===== src/rtl/smol_pkg.sv =====
// Shared types for the writeback queue.
// Register index and queued writeback entry.
package smol_pkg;
    localparam int XLEN   = 32;
    localparam int REG_AW = 5;

    typedef logic [REG_AW-1:0] reg_idx_t;

    typedef struct packed {
        reg_idx_t          addr;
        logic [XLEN-1:0]   data;
    } wb_entry_t;
endpackage


===== src/rtl/smol_wb_lookup.sv =====
// Youngest-match forwarding search over the pending entries.
// Walks oldest to youngest so the last hit wins.
module smol_wb_lookup
    import smol_pkg::*;
#(
    parameter int DEPTH = 4,
    parameter int DW    = 32,
    localparam int PW   = $clog2(DEPTH),
    localparam int CW   = PW + 1
) (
    input  reg_idx_t         addrs_i [DEPTH],
    input  logic [DW-1:0]    datas_i [DEPTH],
    input  logic [PW-1:0]    head_i,
    input  logic [CW-1:0]    count_i,
    input  reg_idx_t         addr_i,
    output logic             hit_o,
    output logic [DW-1:0]    data_o
);
    logic [PW-1:0] idx;

    always_comb begin
        hit_o  = 1'b0;
        data_o = '0;
        idx    = '0;
        for (int k = 0; k < DEPTH; k++) begin
            idx = head_i + PW'(k);
            if (CW'(k) < count_i && addr_i != '0 &&
                addrs_i[idx] == addr_i) begin
                hit_o  = 1'b1;
                data_o = datas_i[idx];
            end
        end
    end
endmodule


===== src/rtl/smol_wb_queue.sv =====
// Writeback queue: circular buffer draining into one register-file
// write port, with two forwarding lookup ports.
module smol_wb_queue
    import smol_pkg::*;
#(
    parameter int DEPTH = 4,
    parameter int XLEN  = smol_pkg::XLEN,
    localparam int PW   = $clog2(DEPTH),
    localparam int CW   = PW + 1
) (
    input  logic            clk,
    input  logic            rst,
    input  logic            inValid,
    output logic            inReady,
    input  reg_idx_t        inAddr,
    input  logic [XLEN-1:0] inData,
    input  logic            wStall,
    input  logic            flush,
    output logic            wEnable,
    output reg_idx_t        wAddr,
    output logic [XLEN-1:0] wData,
    input  reg_idx_t        lkAddr1,
    input  reg_idx_t        lkAddr2,
    output logic            lkHit1,
    output logic            lkHit2,
    output logic [XLEN-1:0] lkData1,
    output logic [XLEN-1:0] lkData2,
    output logic [CW-1:0]   count
);
    reg_idx_t        addr_q [DEPTH];
    logic [XLEN-1:0] data_q [DEPTH];
    logic [PW-1:0]   rp_q, rp_d;
    logic [PW-1:0]   wp_q, wp_d;
    logic [CW-1:0]   cnt_q, cnt_d;
    logic            drain;
    logic            push;

    assign drain   = rst && (cnt_q != '0) && !wStall && !flush;
    assign inReady = rst && !flush &&
                     ((cnt_q < CW'(DEPTH)) || drain);
    // x0 completes the handshake but is never stored.
    assign push    = inValid && inReady && (inAddr != '0);

    assign wEnable = drain;
    assign wAddr   = drain ? addr_q[rp_q] : '0;
    assign wData   = drain ? data_q[rp_q] : '0;
    assign count   = cnt_q;

    always_comb begin
        rp_d  = rp_q;
        wp_d  = wp_q;
        cnt_d = cnt_q;
        if (flush) begin
            rp_d  = '0;
            wp_d  = '0;
            cnt_d = '0;
        end else begin
            if (drain) rp_d = rp_q + 1'b1;
            if (push)  wp_d = wp_q + 1'b1;
            cnt_d = cnt_q + CW'(push) - CW'(drain);
        end
    end

    always_ff @(posedge clk) begin
        if (!rst) begin
            rp_q  <= '0;
            wp_q  <= '0;
            cnt_q <= '0;
        end else begin
            rp_q  <= rp_d;
            wp_q  <= wp_d;
            cnt_q <= cnt_d;
        end
    end

    always_ff @(posedge clk) begin
        if (push) begin
            addr_q[wp_q] <= inAddr;
            data_q[wp_q] <= inData;
        end
    end

    smol_wb_lookup #(.DEPTH(DEPTH), .DW(XLEN)) u_lk1 (
        .addrs_i (addr_q),
        .datas_i (data_q),
        .head_i  (rp_q),
        .count_i (cnt_q),
        .addr_i  (lkAddr1),
        .hit_o   (lkHit1),
        .data_o  (lkData1)
    );

    smol_wb_lookup #(.DEPTH(DEPTH), .DW(XLEN)) u_lk2 (
        .addrs_i (addr_q),
        .datas_i (data_q),
        .head_i  (rp_q),
        .count_i (cnt_q),
        .addr_i  (lkAddr2),
        .hit_o   (lkHit2),
        .data_o  (lkData2)
    );
endmodule

===== config.mk =====
export PLATFORM = ihp-sg13g2
export DESIGN_NAME = smol_wb_queue
export DESIGN_NICKNAME = d
export VERILOG_FILES = /design/src/rtl/smol_pkg.sv /design/src/rtl/smol_wb_lookup.sv /design/src/rtl/smol_wb_queue.sv
export SDC_FILE = /design/constraint.sdc
export NUM_CORES = 1
export LEC_CHECK = 0
export BUFFER_PORTS_ARGS = -buffer_cell sg13g2_buf_1
export CAP_MARGIN = 20
export CORE_MARGIN = 17
export CORE_UTILIZATION = 30
export CTS_BUF_LIST = sg13g2_buf_2 sg13g2_buf_4 sg13g2_buf_8
export DETAILED_ROUTE_END_ITERATION = 16
export MAX_ROUTING_LAYER = Metal4
export PLACE_DENSITY_LB_ADDON = 0.25
export SLEW_MARGIN = 10
export SYNTH_ARGS = -nofsm -noshare
export SYNTH_HDL_FRONTEND = slang
export SYNTH_HIERARCHICAL = 1
export SYNTH_SLANG_ARGS = --single-unit

===== constraint.sdc =====
create_clock -name clk -period 2.2 [get_ports clk]
set_input_delay 0.11 -clock clk [delete_from_list [all_inputs] [get_ports clk]]
set_output_delay 0.11 -clock clk [all_outputs]
set_load 0.005 [all_outputs]

**Word-level counts from Yosys, hierarchy flattened**

Index checks and enable logic that the tools add are counted.
Widths: inputs -> output; s select.

- Input port bits: 52
- Register bits after elaboration: 155

- Mux-type cells: 48
- Reduce and logical (&&, ||, !) cells: 32
- Equal/unequal tests: 8
- Bitwise gates (word level): 6
- Add/subtract/negate cells: 6
- $lt $le $gt $ge: 11

Operator list:

| cell | count |
|---|---|
| $mux 32 | 18 |
| $bmux 32 s2 | 4 |
| $bwmux 128 | 1 |
| $demux 32 s2 | 1 |
| $mux 5 | 10 |
| $bmux 5 s2 | 4 |
| $eq 5x5->1 | 8 |
| $logic_and 1x1->1 | 24 |
| $bwmux 20 | 1 |
| $ge 3x3->1 const B | 5 |
| $not 2->3 | 5 |
| $reduce_bool 5->1 | 3 |
| $demux 5 s2 | 1 |
| $mux 1 | 8 |
| $lt 1x3->1 const A | 2 |
| $lt 2x3->1 const A | 2 |
| $add 2x1->2 const B | 2 |
| $add 2x2->2 const B | 2 |
| $add 3x1->3 | 1 |
| $lt 3x1->1 const B | 1 |
| $lt 3x3->1 const B | 1 |
| $reduce_bool 3->1 | 1 |
| $sub 3x1->3 | 1 |
| $logic_not 1->1 | 2 |
| other kinds (3) | 3 |

**Logic depth before layout (Yosys ltp)**

Gate-level depths: netlist of the first run.

- Depth in word-level cells: 10
- Gate-level depth with buffers: 12

**Modules after synthesis**

The synthesis of the first run kept the hierarchy.

By module, submodules not included:

| module | sequential area each (um^2) | area an instance (um^2) | cells an instance | instances |
|---|---|---|---|---|
| smol_wb_lookup | 0.0 | 9471.1 | 788 | 2 |
| smol_wb_queue | 7593.3 | 13054.6 | 462 | 1 |

**Worst setup path before layout of the first run**

No wires, ideal clock.

- Path type: register to output
- Start: register rp_q[0]
- End: output lkData1[0]
- Data arrival time: 1.550 ns
- Path slack: 0.540 ns
- Stages on the path, launching flop included: 12
- Data required time: 2.090 ns
- Cells stage by stage: dfrbpq_1 buf_16 mux4_1 or3_1 a221oi_1 buf_2 buf_16 buf_16 nand3b_1 mux4_1 nor2b_1 nor3_2

- Cells in the longest elaborated chain, start to end: 10
- Elaborated cells on any way between the ends: 43
- Classes of those cells: 3 x add/sub; 4 x eq/ne; 28 x mux; 4 x bitwise; 4 x reduce/logical

RTL lines:

| what | line | source |
|---|---|---|
| start: declaration | smol_wb_queue.sv:32 | `logic [PW-1:0] rp_q, rp_d;` |
| start signal: assignment | smol_wb_queue.sv:70 | `rp_q <= rp_d;` |
| $add 2x1->2 or $not 2->3 (tied branches) | smol_wb_lookup.sv:26, smol_wb_lookup.sv:28, smol_wb_lookup.sv:30 |  |
| $not 2->3 (not written as such) or $bmux 5 s2 (tied branches) | smol_wb_lookup.sv:28, smol_wb_lookup.sv:30 |  |
| $bmux 5 s2 or $mux 5 (tied branches) | smol_wb_lookup.sv:28 | `addrs_i[idx] == addr_i) begin` |
| $mux 5 (not written as such) | smol_wb_lookup.sv:28 |  |
| $mux 5 (not written as such) or $eq 5x5->1 (tied branches) | smol_wb_lookup.sv:28 |  |
| $eq 5x5->1 or $logic_and 1x1->1 (tied branches) | smol_wb_lookup.sv:28, smol_wb_lookup.sv:27 |  |
| $logic_and 1x1->1 or $mux 32 (tied branches) | smol_wb_lookup.sv:27 | `if (CW'(k) < count_i && addr_i != '0 &&` |
| $mux 32 (2 in a row) | smol_wb_lookup.sv:27 |  |
| $mux 32 (*) | smol_wb_lookup.sv:27 |  |
| end: declaration | smol_wb_queue.sv:26 | `output logic [XLEN-1:0] lkData1,` |

Mark *: on every way between the ends. The rest lies on a longest branch, timed or not. The select of a mux whose other input is x is not followed.

**Worst setup path after layout of the first run**

- Start: register rp_q[1]
- End: output lkData1[0]

Same word-level chain as after synthesis.

==> run metrics, run 1 <==
result of the run finished, violations left; violations in the final reports max-fanout violations, negative setup slack; combined global-route utilization of all metal layers 0.1139; leading area contributor after synthesis sg13g2_dfrbpq_1; Horiz. Die Dim 360.6 µm; largest net degree at the start of global routing 17; max-slew violation count 0; cell seen most often among critical-path stages sg13g2_buf_8; synthesized flop and latch total 155; count of fill cells added during filler insertion 6,782; worst-path cell chain buf_8, buf_8, mux2_1, buf_1, buf_2, mux2_1, a21oi_2, nand4_1, buf_8, buf_8, mux4_1, nor2b_1, nor3_2, buf_2; routed wire length 83,930 µm; DRC violation total after the first TritonRoute iteration 876; xor and xnor fraction of the mapped netlist area 0.01815; routed wl Metal3 40,490 µm; Metal4 wire length 2118 µm; multiplexer area fraction after synthesis 0.2505; total congestion overflow 0; simple-gate share of the synthesized area 0.2725; setup repair after global routing missed its margin yes; number of H-tree levels 5; Yosys warning count 5; clock buffer count from CTS 49; via total after detailed routing 16,360; maximum buffer depth of the clock tree 3; commonest non-fill, non-tap cell in the layout sg13g2_a21oi_1; FF+latch area 7602 µm²; final hold violation count 0; die area 130,000 µm²; Metal2 layer wirelength in the final routing 41,320 µm; Critical Path End Type primary output; final setup fails 62; Routed wire per std cell 32.28 µm; Worst Path Required 2090 ps; Compound-Gate Fraction of Synth Area 0.1177; DRC violation count after routing 0; Cell Area, Placed 33,730 µm²; highest signal layer in the routed design Metal4; number of buffers added on ports 159; non-filler instance count after layout 2,600; startpoint class of the critical path flip-flop; Setup WS pre-CTS -86.19 ps; Setup crit start rp_q[1]; via density per instance 6.293; post-route clock skew 3.956 ps; combined area of all synthesized cells 32,000 µm²; total negative slack for setup checks -2832 ps; WP data arrival 2220 ps; DRT Pass-1 Iters 5; count of maximum capacitance violations 0; Die Y 360.6 µm; ratio of total power to cell area 228.9 nW/µm²; instance count of the mapped netlist 2,038; biggest area contributors in the synthesized netlist sg13g2_dfrbpq_1, sg13g2_mux4_1, sg13g2_mux2_1, sg13g2_a21oi_1, sg13g2_nor2b_1; mean instance size in the synthesized netlist 15.70 µm²; detailed placement HPWL 65,840 µm; initial core utilization 0.3056; largest family of logic cells by synthesized area simple AND/OR/NAND/NOR gates; clock root buffer master sg13g2_buf_8; stage delay of the slowest cell on the critical path 210 ps; period utilization 1.058; hold_sp inAddr[1]; total power 8701 µW; proportion of netlist area held by the largest area contributor 0.2373; transition time at the pin with the least slew margin 341.7 ps; startpoint of the worst-slack reg-to-reg timing path count[2]; clock-pin slew reported for the worst setup and hold paths after clock tree synthesis 20 ps; antenna violations before repair 0; maximum clock frequency 429.5 MHz; maximum ir drop on the vdd rail 4.528 mV; via count of the first global-routing pass 16,790; final critical-path required period 2328 ps; sequential share of the synthesized area 0.2373; Final #Nets 2,649; commonest cells after routing, fill and taps aside sg13g2_a21oi_1, sg13g2_nor2b_1, sg13g2_buf_1; CTS tree done; Tightest Hold Check Type in2reg; final setup margin -128.5 ps; Inst Count DP 2,462; category of the critical setup timing path reg2out; clock tree sinks 155; total number of tap cells 0; global-route wire length before repair 125,500 µm; relative slew slack 0.8637; maximum net fanout on the critical path 5; final instance area 38,020 µm²; number of nets still failing antenna checks after routing 0; P_leak 4.398 µW; antenna fix cells 0; proportion of layout cells with a drive suffix above 1 0.1585; Std-Cell Core Area 104,700 µm²; flip-flop cell with the highest count after synthesis sg13g2_dfrbpq_1; source-to-sink clock delay at the later pin of the worst-skew pair 320 ps; Ports 160; Worst path slowest cell sg13g2_dfrbpq_2; max-fanout violation count 1; Multi-input gate area 21,260 µm²; count of unique library cells instantiated by Yosys 37; Layout area overhead 18.83%; floorplan row count 85; final weighted congestion in routability-driven placement 0.6432
## worst max-delay path, delay by kind of cell, from the launching register on
kind,cells,cell delay (ps)
AO/OA/AOI/OAI,1,90
buffers and inverters,7,700
flip-flops,1,210
multiplexers,3,420
AND/OR/NAND/NOR,3,460
## synth_stat cells, types with 9 or more instances
cell type,number
sg13g2_nor3_2,68
sg13g2_and2_1,39
sg13g2_buf_4,24
sg13g2_mux2_1,198
sg13g2_inv_1,12
sg13g2_xnor2_1,32
sg13g2_nor2b_1,313
sg13g2_buf_8,42
sg13g2_buf_2,22
sg13g2_buf_1,97
sg13g2_nand3_1,23
sg13g2_nand3b_1,129
sg13g2_mux4_1,115
sg13g2_nand2_1,267
sg13g2_nand2b_1,13
sg13g2_nor2_1,9
sg13g2_buf_16,22
sg13g2_a21oi_1,389
sg13g2_dfrbpq_1,155
## final cells by class
| class | instances | area share |
|---|---|---|
| tie | 155 | 0.02959 |
| clock buffer | 49 | 0.03040 |
| inverter | 13 | 0.002100 |
| clock inverter | 5 | 0.0007158 |
| multi-input combinational | 1662 | 0.5592 |
| timing repair buffer | 561 | 0.1781 |
| sequential | 155 | 0.2000 |
## final timing paths
check                           slack [ps]  cells past startpoint     endpoint
worst min register to register         370                      1   data_q[44]
worst min-delay path                    50                      2    addr_q[1]
worst max-delay path                  -130                     14   lkData1[0]
worst max register to register         380                      7  data_q[102]
## routing by layer
metal   up-vias  track usage
Metal4        0     0.001000
Metal2     7572       0.1874
Metal1     8420            -
Metal3      371       0.1453
Metal5        -            -
## report_power, final
part | internal (µW) | switching, µW
sequential | 4170 | 306
combinational | 980 | 669
clock | 1640 | 935
total | 6790 | 1910
## state kept, by name, indices dropped and copies added (netlist names)
name / count
wp_q: 2
addr_q: 20
count: 3
data_q: 128
rp_q: 2
## kinds of logic (layout without fill, tap and decap cells)
family / count (synthesis) / count (layout)
and+or+nand+nor: 899 / 899
AOI/OAI and AO/OA: 408 / 408
muxes: 315 / 315
buffers and inverters: 220 / 628
DFF: 155 / 155
xor gates and xnor gates: 40 / 40
other: 1 / 155
## stage by stage
stage | utilization | hold slack [ps]
6_report | 0.3631 | 45.34
5_1_grt | 0.3631 | 6.606
4_1_cts | 0.3583 | 5.402
3_5_place_dp | 0.3221 | 348.4
3_3_place_gp | 0.3221 | 342.0
2_1_floorplan | - | 239.1
## timing repair
action                                 in CTS  in global routing
setup buffers                              50                 12
gates resized for setup                   290                 72
setup endpoints to repair                  77                 75
pin swaps                                  58                 44
hold buffers                               26                  1
endpoints found under the hold margin     103                  1
gates cloned                                0                  0
Power figures use the tool's default switching activity.
==> run 2, diff against run 1 <==
==> constraint.sdc (replaced) <==
create_clock -name clk -period 2.5 [get_ports clk]
set_input_delay 0.125 -clock clk [delete_from_list [all_inputs] [get_ports clk]]
set_output_delay 0.125 -clock clk [all_outputs]
set_load 0.005 [all_outputs]
==> run 2 against run 1 <==
  * The flow finishes with violations (max-fanout violations)
  * Cell count shrank 1.4%
  * First-iteration DRC count shrank 1.4%
  * Hold slack lost 14 ps
  * Die area is the same
  * Routed wire length shrank 0.61%
  * Sequential share of layout area grew 0.84 points
  * Largest power group unchanged
==> run metrics, run 2 (synthesized netlist as in run 1, its figures left out) <==
Tightest Hold Check Type in2reg; final setup fails 0 (-100%); final hold violation count 0 (unchanged); register name with the most flops data_q; initial core utilization 0.3056 (unchanged); routed wire length 83,420 µm (-0.61%); DRT Pass-1 Iters 5 (unchanged); via density per instance 6.361 (+1.1%); Layout area overhead 14.06%; maximum buffer depth of the clock tree 3 (unchanged); Inst Count DP 2,450 (-0.49%); Metal4 wire length 2295 µm (+8.4%); max-slew violation count 0 (unchanged); utilization after layout 0.3485 (-0.01455); global-route wire length before repair 124,100 µm (-1.2%); worst reg2reg endpoint data_q[7]; hold_sp inData[12]; maximum clock frequency 422.3 MHz; startpoint of the worst-slack reg-to-reg timing path count[2]; Critical Path End Type primary output; source-to-sink clock delay at the later pin of the worst-skew pair 330 ps (about the same); proportion of layout cells with a drive suffix above 1 0.1291 (-0.02937); startpoint class of the critical path flip-flop; max-fanout violation count 1 (unchanged); violations in the final reports max-fanout violations; maximum ir drop on the vdd rail 11.16 mV (+150%); count of maximum capacitance violations 0 (unchanged); total negative slack for setup checks 0 ps (+2832 ps); number of nets still failing antenna checks after routing 0 (unchanged); total number of tap cells 0 (unchanged); number of H-tree levels 5 (unchanged); antenna violations before repair 0 (unchanged); Horiz. Die Dim 360.6 µm (unchanged); final weighted congestion in routability-driven placement 0.6358 (-1.2%); via total after detailed routing 16,310 (-0.32%); result of the run finished, violations left; transition time at the pin with the least slew margin 613.1 ps (+271.4 ps); final critical-path required period 2368 ps; combined global-route utilization of all metal layers 0.1130 (-0.0009500); maximum net fanout on the critical path 8 (+3); commonest non-fill, non-tap cell in the layout sg13g2_a21oi_1; relative slew slack 0.7555 (-0.1083); commonest cells after routing, fill and taps aside sg13g2_a21oi_1, sg13g2_nor2b_1, sg13g2_buf_1; total congestion overflow 0 (unchanged); Ports 160 (unchanged); worst-case register-to-register setup slack 670 ps (+290 ps); post-route clock skew 12.57 ps (+8.616 ps); Routed wire per std cell 32.53 µm (+0.79%); clock-pin slew reported for the worst setup and hold paths after clock tree synthesis 30 ps (about the same); largest net degree at the start of global routing 17 (unchanged); antenna fix cells 0 (unchanged); number of buffers added on ports 159 (unchanged); Worst Path Required 2380 ps (+290 ps); period utilization 0.9472; clock buffer count from CTS 49 (unchanged); routed wl Metal3 40,480 µm (about the same); DRC violation total after the first TritonRoute iteration 864 (-1.4%); clock tree sinks 155 (unchanged); DRC violation count after routing 0 (unchanged); Std-Cell Core Area 104,700 µm² (unchanged); P_leak 4.466 µW (+1.6%); clock root buffer master sg13g2_buf_8; max FFs per register 128 (unchanged); setup repair after global routing missed its margin yes; die area 130,000 µm² (unchanged); Final #Nets 2,613 (-1.4%); ratio of total power to cell area 208.4 nW/µm² (-8.9%); via count of the first global-routing pass 16,530 (-1.5%); detailed placement HPWL 65,150 µm (-1.1%); worst slack on hold paths 31.71 ps (-13.63 ps); endpoint of the worst hold-timing path data_q[76]; category of the critical setup timing path reg2out; worst hold path stage count 2 (unchanged); number of cells on the worst reg-to-reg path 4 (-3); Die Y 360.6 µm (unchanged); Metal2 layer wirelength in the final routing 40,650 µm (-1.6%); floorplan row count 85 (unchanged); non-filler instance count after layout 2,564 (-1.4%); WP data arrival 2240 ps (+20 ps); count of fill cells added during filler insertion 6,809 (+0.40%); CTS tree done
run 2: cell count changes in the layout (fill, tap and decap cells not counted), sizes merged:
cell  previous run  this run
buf            583       547
run 2: final cells by class:
class | count | area (µm²) | area share
clock inverter | 5 | 27.22 | 0.0007457
timing repair buffer | 525 | 5400 | 0.1479
clock buffer | 49 | 1156 | 0.03167
inverter | 13 | 76.20 | 0.002088
tie | 155 | 1125 | 0.03082
multi-input combinational | 1662 | 21110 | 0.5784
sequential | 155 | 7604 | 0.2084
run 2: metrics by stage:
| step | area, µm² | setup WS [ps] | power, µW |
|---|---|---|---|
| 3_3_place_gp | 33590 | 210.3 | 5180 |
| 6_report | 36500 | 131.9 | 7608 |
| 4_1_cts | 35360 | 0.07527 | 7559 |
| 3_5_place_dp | 33590 | 137.0 | 5207 |
| 5_1_grt | 36500 | -63.79 | 7919 |
| 2_1_floorplan | 33110 | 825.0 | 4891 |
run 2: where the power goes:
part	switching (µW)	internal [µW]	total (µW)
sequential	263	3670	3930
clock	854	1440	2300
combinational	578	796	1370
run 2: worst max-delay path by stage:
stage,from,to,cells after the start
finish,rp_q[0],lkData1[11],11
global route,rp_q[0],lkData2[28],12
detailed placement,rp_q[1],lkData2[20],11
CTS,rp_q[1],lkData1[0],13
floorplan,rp_q[0],lkData1[0],11
global placement,rp_q[1],lkData2[20],11
run 2: timing repair:
| item | 4_1_cts | 5_1_grt |
|---|---|---|
| setup buffers | 6 | 27 |
| hold buffers | 21 | 6 |
| endpoints found under the hold margin | 68 | 14 |
| gates cloned | 0 | 0 |
| gates resized for setup | 60 | 166 |
| pin swaps | 10 | 38 |
| endpoints found under the setup margin | 67 | 67 |
run 2: critical path, cell delays in order (launching register included):
cell             delay, ps
sg13g2_dfrbpq_2        210
sg13g2_buf_8           100
sg13g2_mux4_1          240
sg13g2_or3_1           160
sg13g2_a221oi_1        220
sg13g2_buf_8           160
sg13g2_buf_16           90
sg13g2_nand3b_1        100
sg13g2_mux4_1          210
sg13g2_nor2b_2          90
sg13g2_nor3_2          190
sg13g2_buf_2           140
run 2: metal layers:
metal   GRT usage  up-vias  part of all wire
Metal1          -     8339                 -
Metal2     0.1867     7579              0.49
Metal3     0.1430      392              0.49
Metal4   0.001420        0             0.028
Metal5          -        -                 0
==> run 3, diff against run 2 <==
--- a/config.mk
+++ b/config.mk
@@ -8,7 +8,7 @@
 export BUFFER_PORTS_ARGS = -buffer_cell sg13g2_buf_1
 export CAP_MARGIN = 20
 export CORE_MARGIN = 17
-export CORE_UTILIZATION = 30
+export CORE_UTILIZATION = 52
 export CTS_BUF_LIST = sg13g2_buf_2 sg13g2_buf_4 sg13g2_buf_8
 export DETAILED_ROUTE_END_ITERATION = 16
 export MAX_ROUTING_LAYER = Metal4
==> constraint.sdc (replaced) <==
create_clock -name clk -period 2.22 [get_ports clk]
set_input_delay 0.111 -clock clk [delete_from_list [all_inputs] [get_ports clk]]
set_output_delay 0.111 -clock clk [all_outputs]
set_load 0.005 [all_outputs]
==> run 3 against run 2 <==
  * Clock-buffer cell count unchanged
  * Critical endpoint is now lkData2[10]
  * Design area up 1.4%
  * The flow finishes with violations (max-fanout violations, negative setup slack)
  * Register-to-register slack worse by 60 ps
  * Die area down 39%
  * Largest cell class unchanged
==> run metrics, run 3 (synthesized netlist as in run 1, its figures left out) <==
source-to-sink clock delay at the later pin of the worst-skew pair 320 ps (about the same); initial core utilization 0.5258 (+0.2202); Inst Count DP 2,471 (+0.86%); clock tree sinks 155 (unchanged); final critical-path required period 2295 ps; maximum net fanout on the critical path 7 (-1); detailed placement HPWL 57,210 µm (-12%); Int Pwr 6718 µW (+14%); global-route wire length before repair 114,100 µm (-8.0%); final setup margin -74.65 ps (-206.6 ps); part of the total power dissipated in the clock network 0.297 (-0.005); floorplan row count 65 (-24%); CTS tree done; via density per instance 6.432 (+1.1%); clock root buffer master sg13g2_buf_8; final hold violation count 0 (unchanged); commonest cells after routing, fill and taps aside sg13g2_a21oi_1, sg13g2_buf_1, sg13g2_nor2b_1; Ports 160 (unchanged); clock-pin slew reported for the worst setup and hold paths after clock tree synthesis 30 ps (about the same); commonest non-fill, non-tap cell in the layout sg13g2_a21oi_1; endpoint of the worst hold-timing path data_q[0]; die area 79,560 µm² (-39%); transition time at the pin with the least slew margin 549.5 ps (-63.61 ps); Layout area overhead 15.67%; utilization after layout 0.6082 (+0.2597); switch share 0.2177 (-0.005149); routed wire length 74,130 µm (-11%); WP data arrival 2180 ps (-60 ps); DRC violation count after routing 0 (unchanged); register name with the most flops data_q; via total after detailed routing 16,550 (+1.5%); P_leak 1.745 µW (-61%); number of cells on the worst reg-to-reg path 5 (+1); result of the run finished, violations left; setup repair after global routing missed its margin yes; worst reg2reg endpoint data_q[15]; Comb pwr share 0.188 (+0.007); max-slew violation count 0 (unchanged); non-filler instance count after layout 2,573 (+0.35%); ratio of total power to cell area 232.1 nW/µm² (+11%); max FFs per register 128 (unchanged); number of nets still failing antenna checks after routing 0 (unchanged); final setup fails 24 (+24); Horiz. Die Dim 282.1 µm (-22%); number of H-tree levels 5 (unchanged); Worst Path Required 2110 ps (-270 ps); Final #Nets 2,622 (+0.34%); violations in the final reports max-fanout violations, negative setup slack; hold_sp inData[0]; Critical Path End Type primary output; relative slew slack 0.7808 (+0.02537); total number of tap cells 0 (unchanged); number of buffers added on ports 159 (unchanged); combined global-route utilization of all metal layers 0.1651 (+0.05210); worst slack on hold paths 36.55 ps (+4.840 ps); maximum ir drop on the vdd rail 3.105 mV (-72%); DRT Pass-1 Iters 5 (unchanged); count of maximum capacitance violations 0 (unchanged); via count of the first global-routing pass 16,270 (-1.6%); total congestion overflow 0 (unchanged); Die Y 282.1 µm (-22%); worst-case register-to-register setup slack 610 ps (-60 ps); total negative slack for setup checks -571.5 ps (-571.5 ps); part of the total power dissipated in sequential elements 0.515 (-0.002); proportion of layout cells with a drive suffix above 1 0.1384 (+0.009265); worst hold path stage count 2 (unchanged); startpoint class of the critical path flip-flop; Tightest Hold Check Type in2reg; antenna violations before repair 0 (unchanged); post-route clock skew 9.440 ps (-3.132 ps); antenna fix cells 0 (unchanged); Std-Cell Core Area 60,860 µm² (-42%); Setup WS pre-CTS 17.90 ps (-119.1 ps); switching power 1870 µW (+10%); period utilization 1.034; max-fanout violation count 1 (unchanged); DRC violation total after the first TritonRoute iteration 1,102 (+28%); clock buffer count from CTS 49 (unchanged); startpoint of the worst-slack reg-to-reg timing path count[2]; final weighted congestion in routability-driven placement 0.6515 (+2.5%); maximum clock frequency 435.8 MHz; maximum buffer depth of the clock tree 3 (unchanged); largest net degree at the start of global routing 17 (unchanged); Routed wire per std cell 28.81 µm (-11%); category of the critical setup timing path reg2out
## run 3: cell count changes in the layout (fill, tap and decap cells not counted)
| cell | delta |
|---|---|
| sg13g2_buf_8 | +5 |
| sg13g2_mux2_2 | -1 |
| sg13g2_buf_16 | +12 |
| sg13g2_a21oi_1 | -1 |
| sg13g2_dlygate4sd3_1 | -6 |
| sg13g2_buf_2 | +11 |
| sg13g2_a21oi_2 | +1 |
| sg13g2_buf_4 | -13 |
| sg13g2_nor2b_2 | +10 |
| sg13g2_mux2_1 | +1 |
| sg13g2_nor2b_1 | -10 |
## run 3: metal layers
metal	wire length [µm]	up-vias	GRT usage
Metal3	31930	541	0.1858
Metal4	2898	0	0.004745
Metal2	39290	7638	0.2990
Metal5	0	-	-
Metal1	-	8371	-
## run 3: per-stage QoR
step,cell area (µm²),power (µW)
2_1_floorplan,33110,5508
3_3_place_gp,33890,5804
3_5_place_dp,33890,5848
4_1_cts,36290,8540
5_1_grt,37010,8909
6_report,37010,8590
## run 3: critical path, cell delays in order (launching register included)
cell and delay (ps):
sg13g2_dfrbpq_2 260, sg13g2_mux4_1 270, sg13g2_or3_1 150, sg13g2_a221oi_1 180
sg13g2_buf_2 160, sg13g2_buf_16 110, sg13g2_buf_8 80, sg13g2_nand3b_1 90
sg13g2_mux4_1 210, sg13g2_nor2b_1 80, sg13g2_nor3_2 150, sg13g2_buf_2 130
## run 3: power by group through the flow
stage | sequential (µW) | clock (µW) | combinational, µW
5_1_grt | 4460 | 2710 | 1740
2_1_floorplan | 4330 | 0 | 1170
3_3_place_gp | 4430 | 0 | 1370
6_report | 4420 | 2550 | 1620
3_5_place_dp | 4440 | 0 | 1410
4_1_cts | 4410 | 2580 | 1550
## run 3: worst max path at each step
stage	start	endpoint	slack, ps	depth (start not counted)
2_1_floorplan	rp_q[0]	lkData1[0]	560	11
3_3_place_gp	rp_q[0]	lkData2[25]	90	12
3_5_place_dp	rp_q[0]	lkData2[26]	20	12
4_1_cts	rp_q[0]	lkData1[22]	-80	12
5_1_grt	rp_q[0]	lkData1[16]	-220	11
6_report	rp_q[0]	lkData2[10]	-70	11
## run 3: area by class of cell
type,count,area (µm²)
sequential,155,7604
inverter,13,76.20
clock buffer,49,1156
tie,155,1125
multi-input combinational,1662,21150
timing repair buffer,534,5875
clock inverter,5,27.22
fill,3196,23840
## run 3: what timing repair did
item                                    in CTS  in global routing
hold buffers                                14                  7
hold endpoints to repair                    38                 11
endpoints found under the setup margin      85                 77
gates resized for setup                    163                 88
pin swaps                                   28                 50
setup buffers                               16                 12
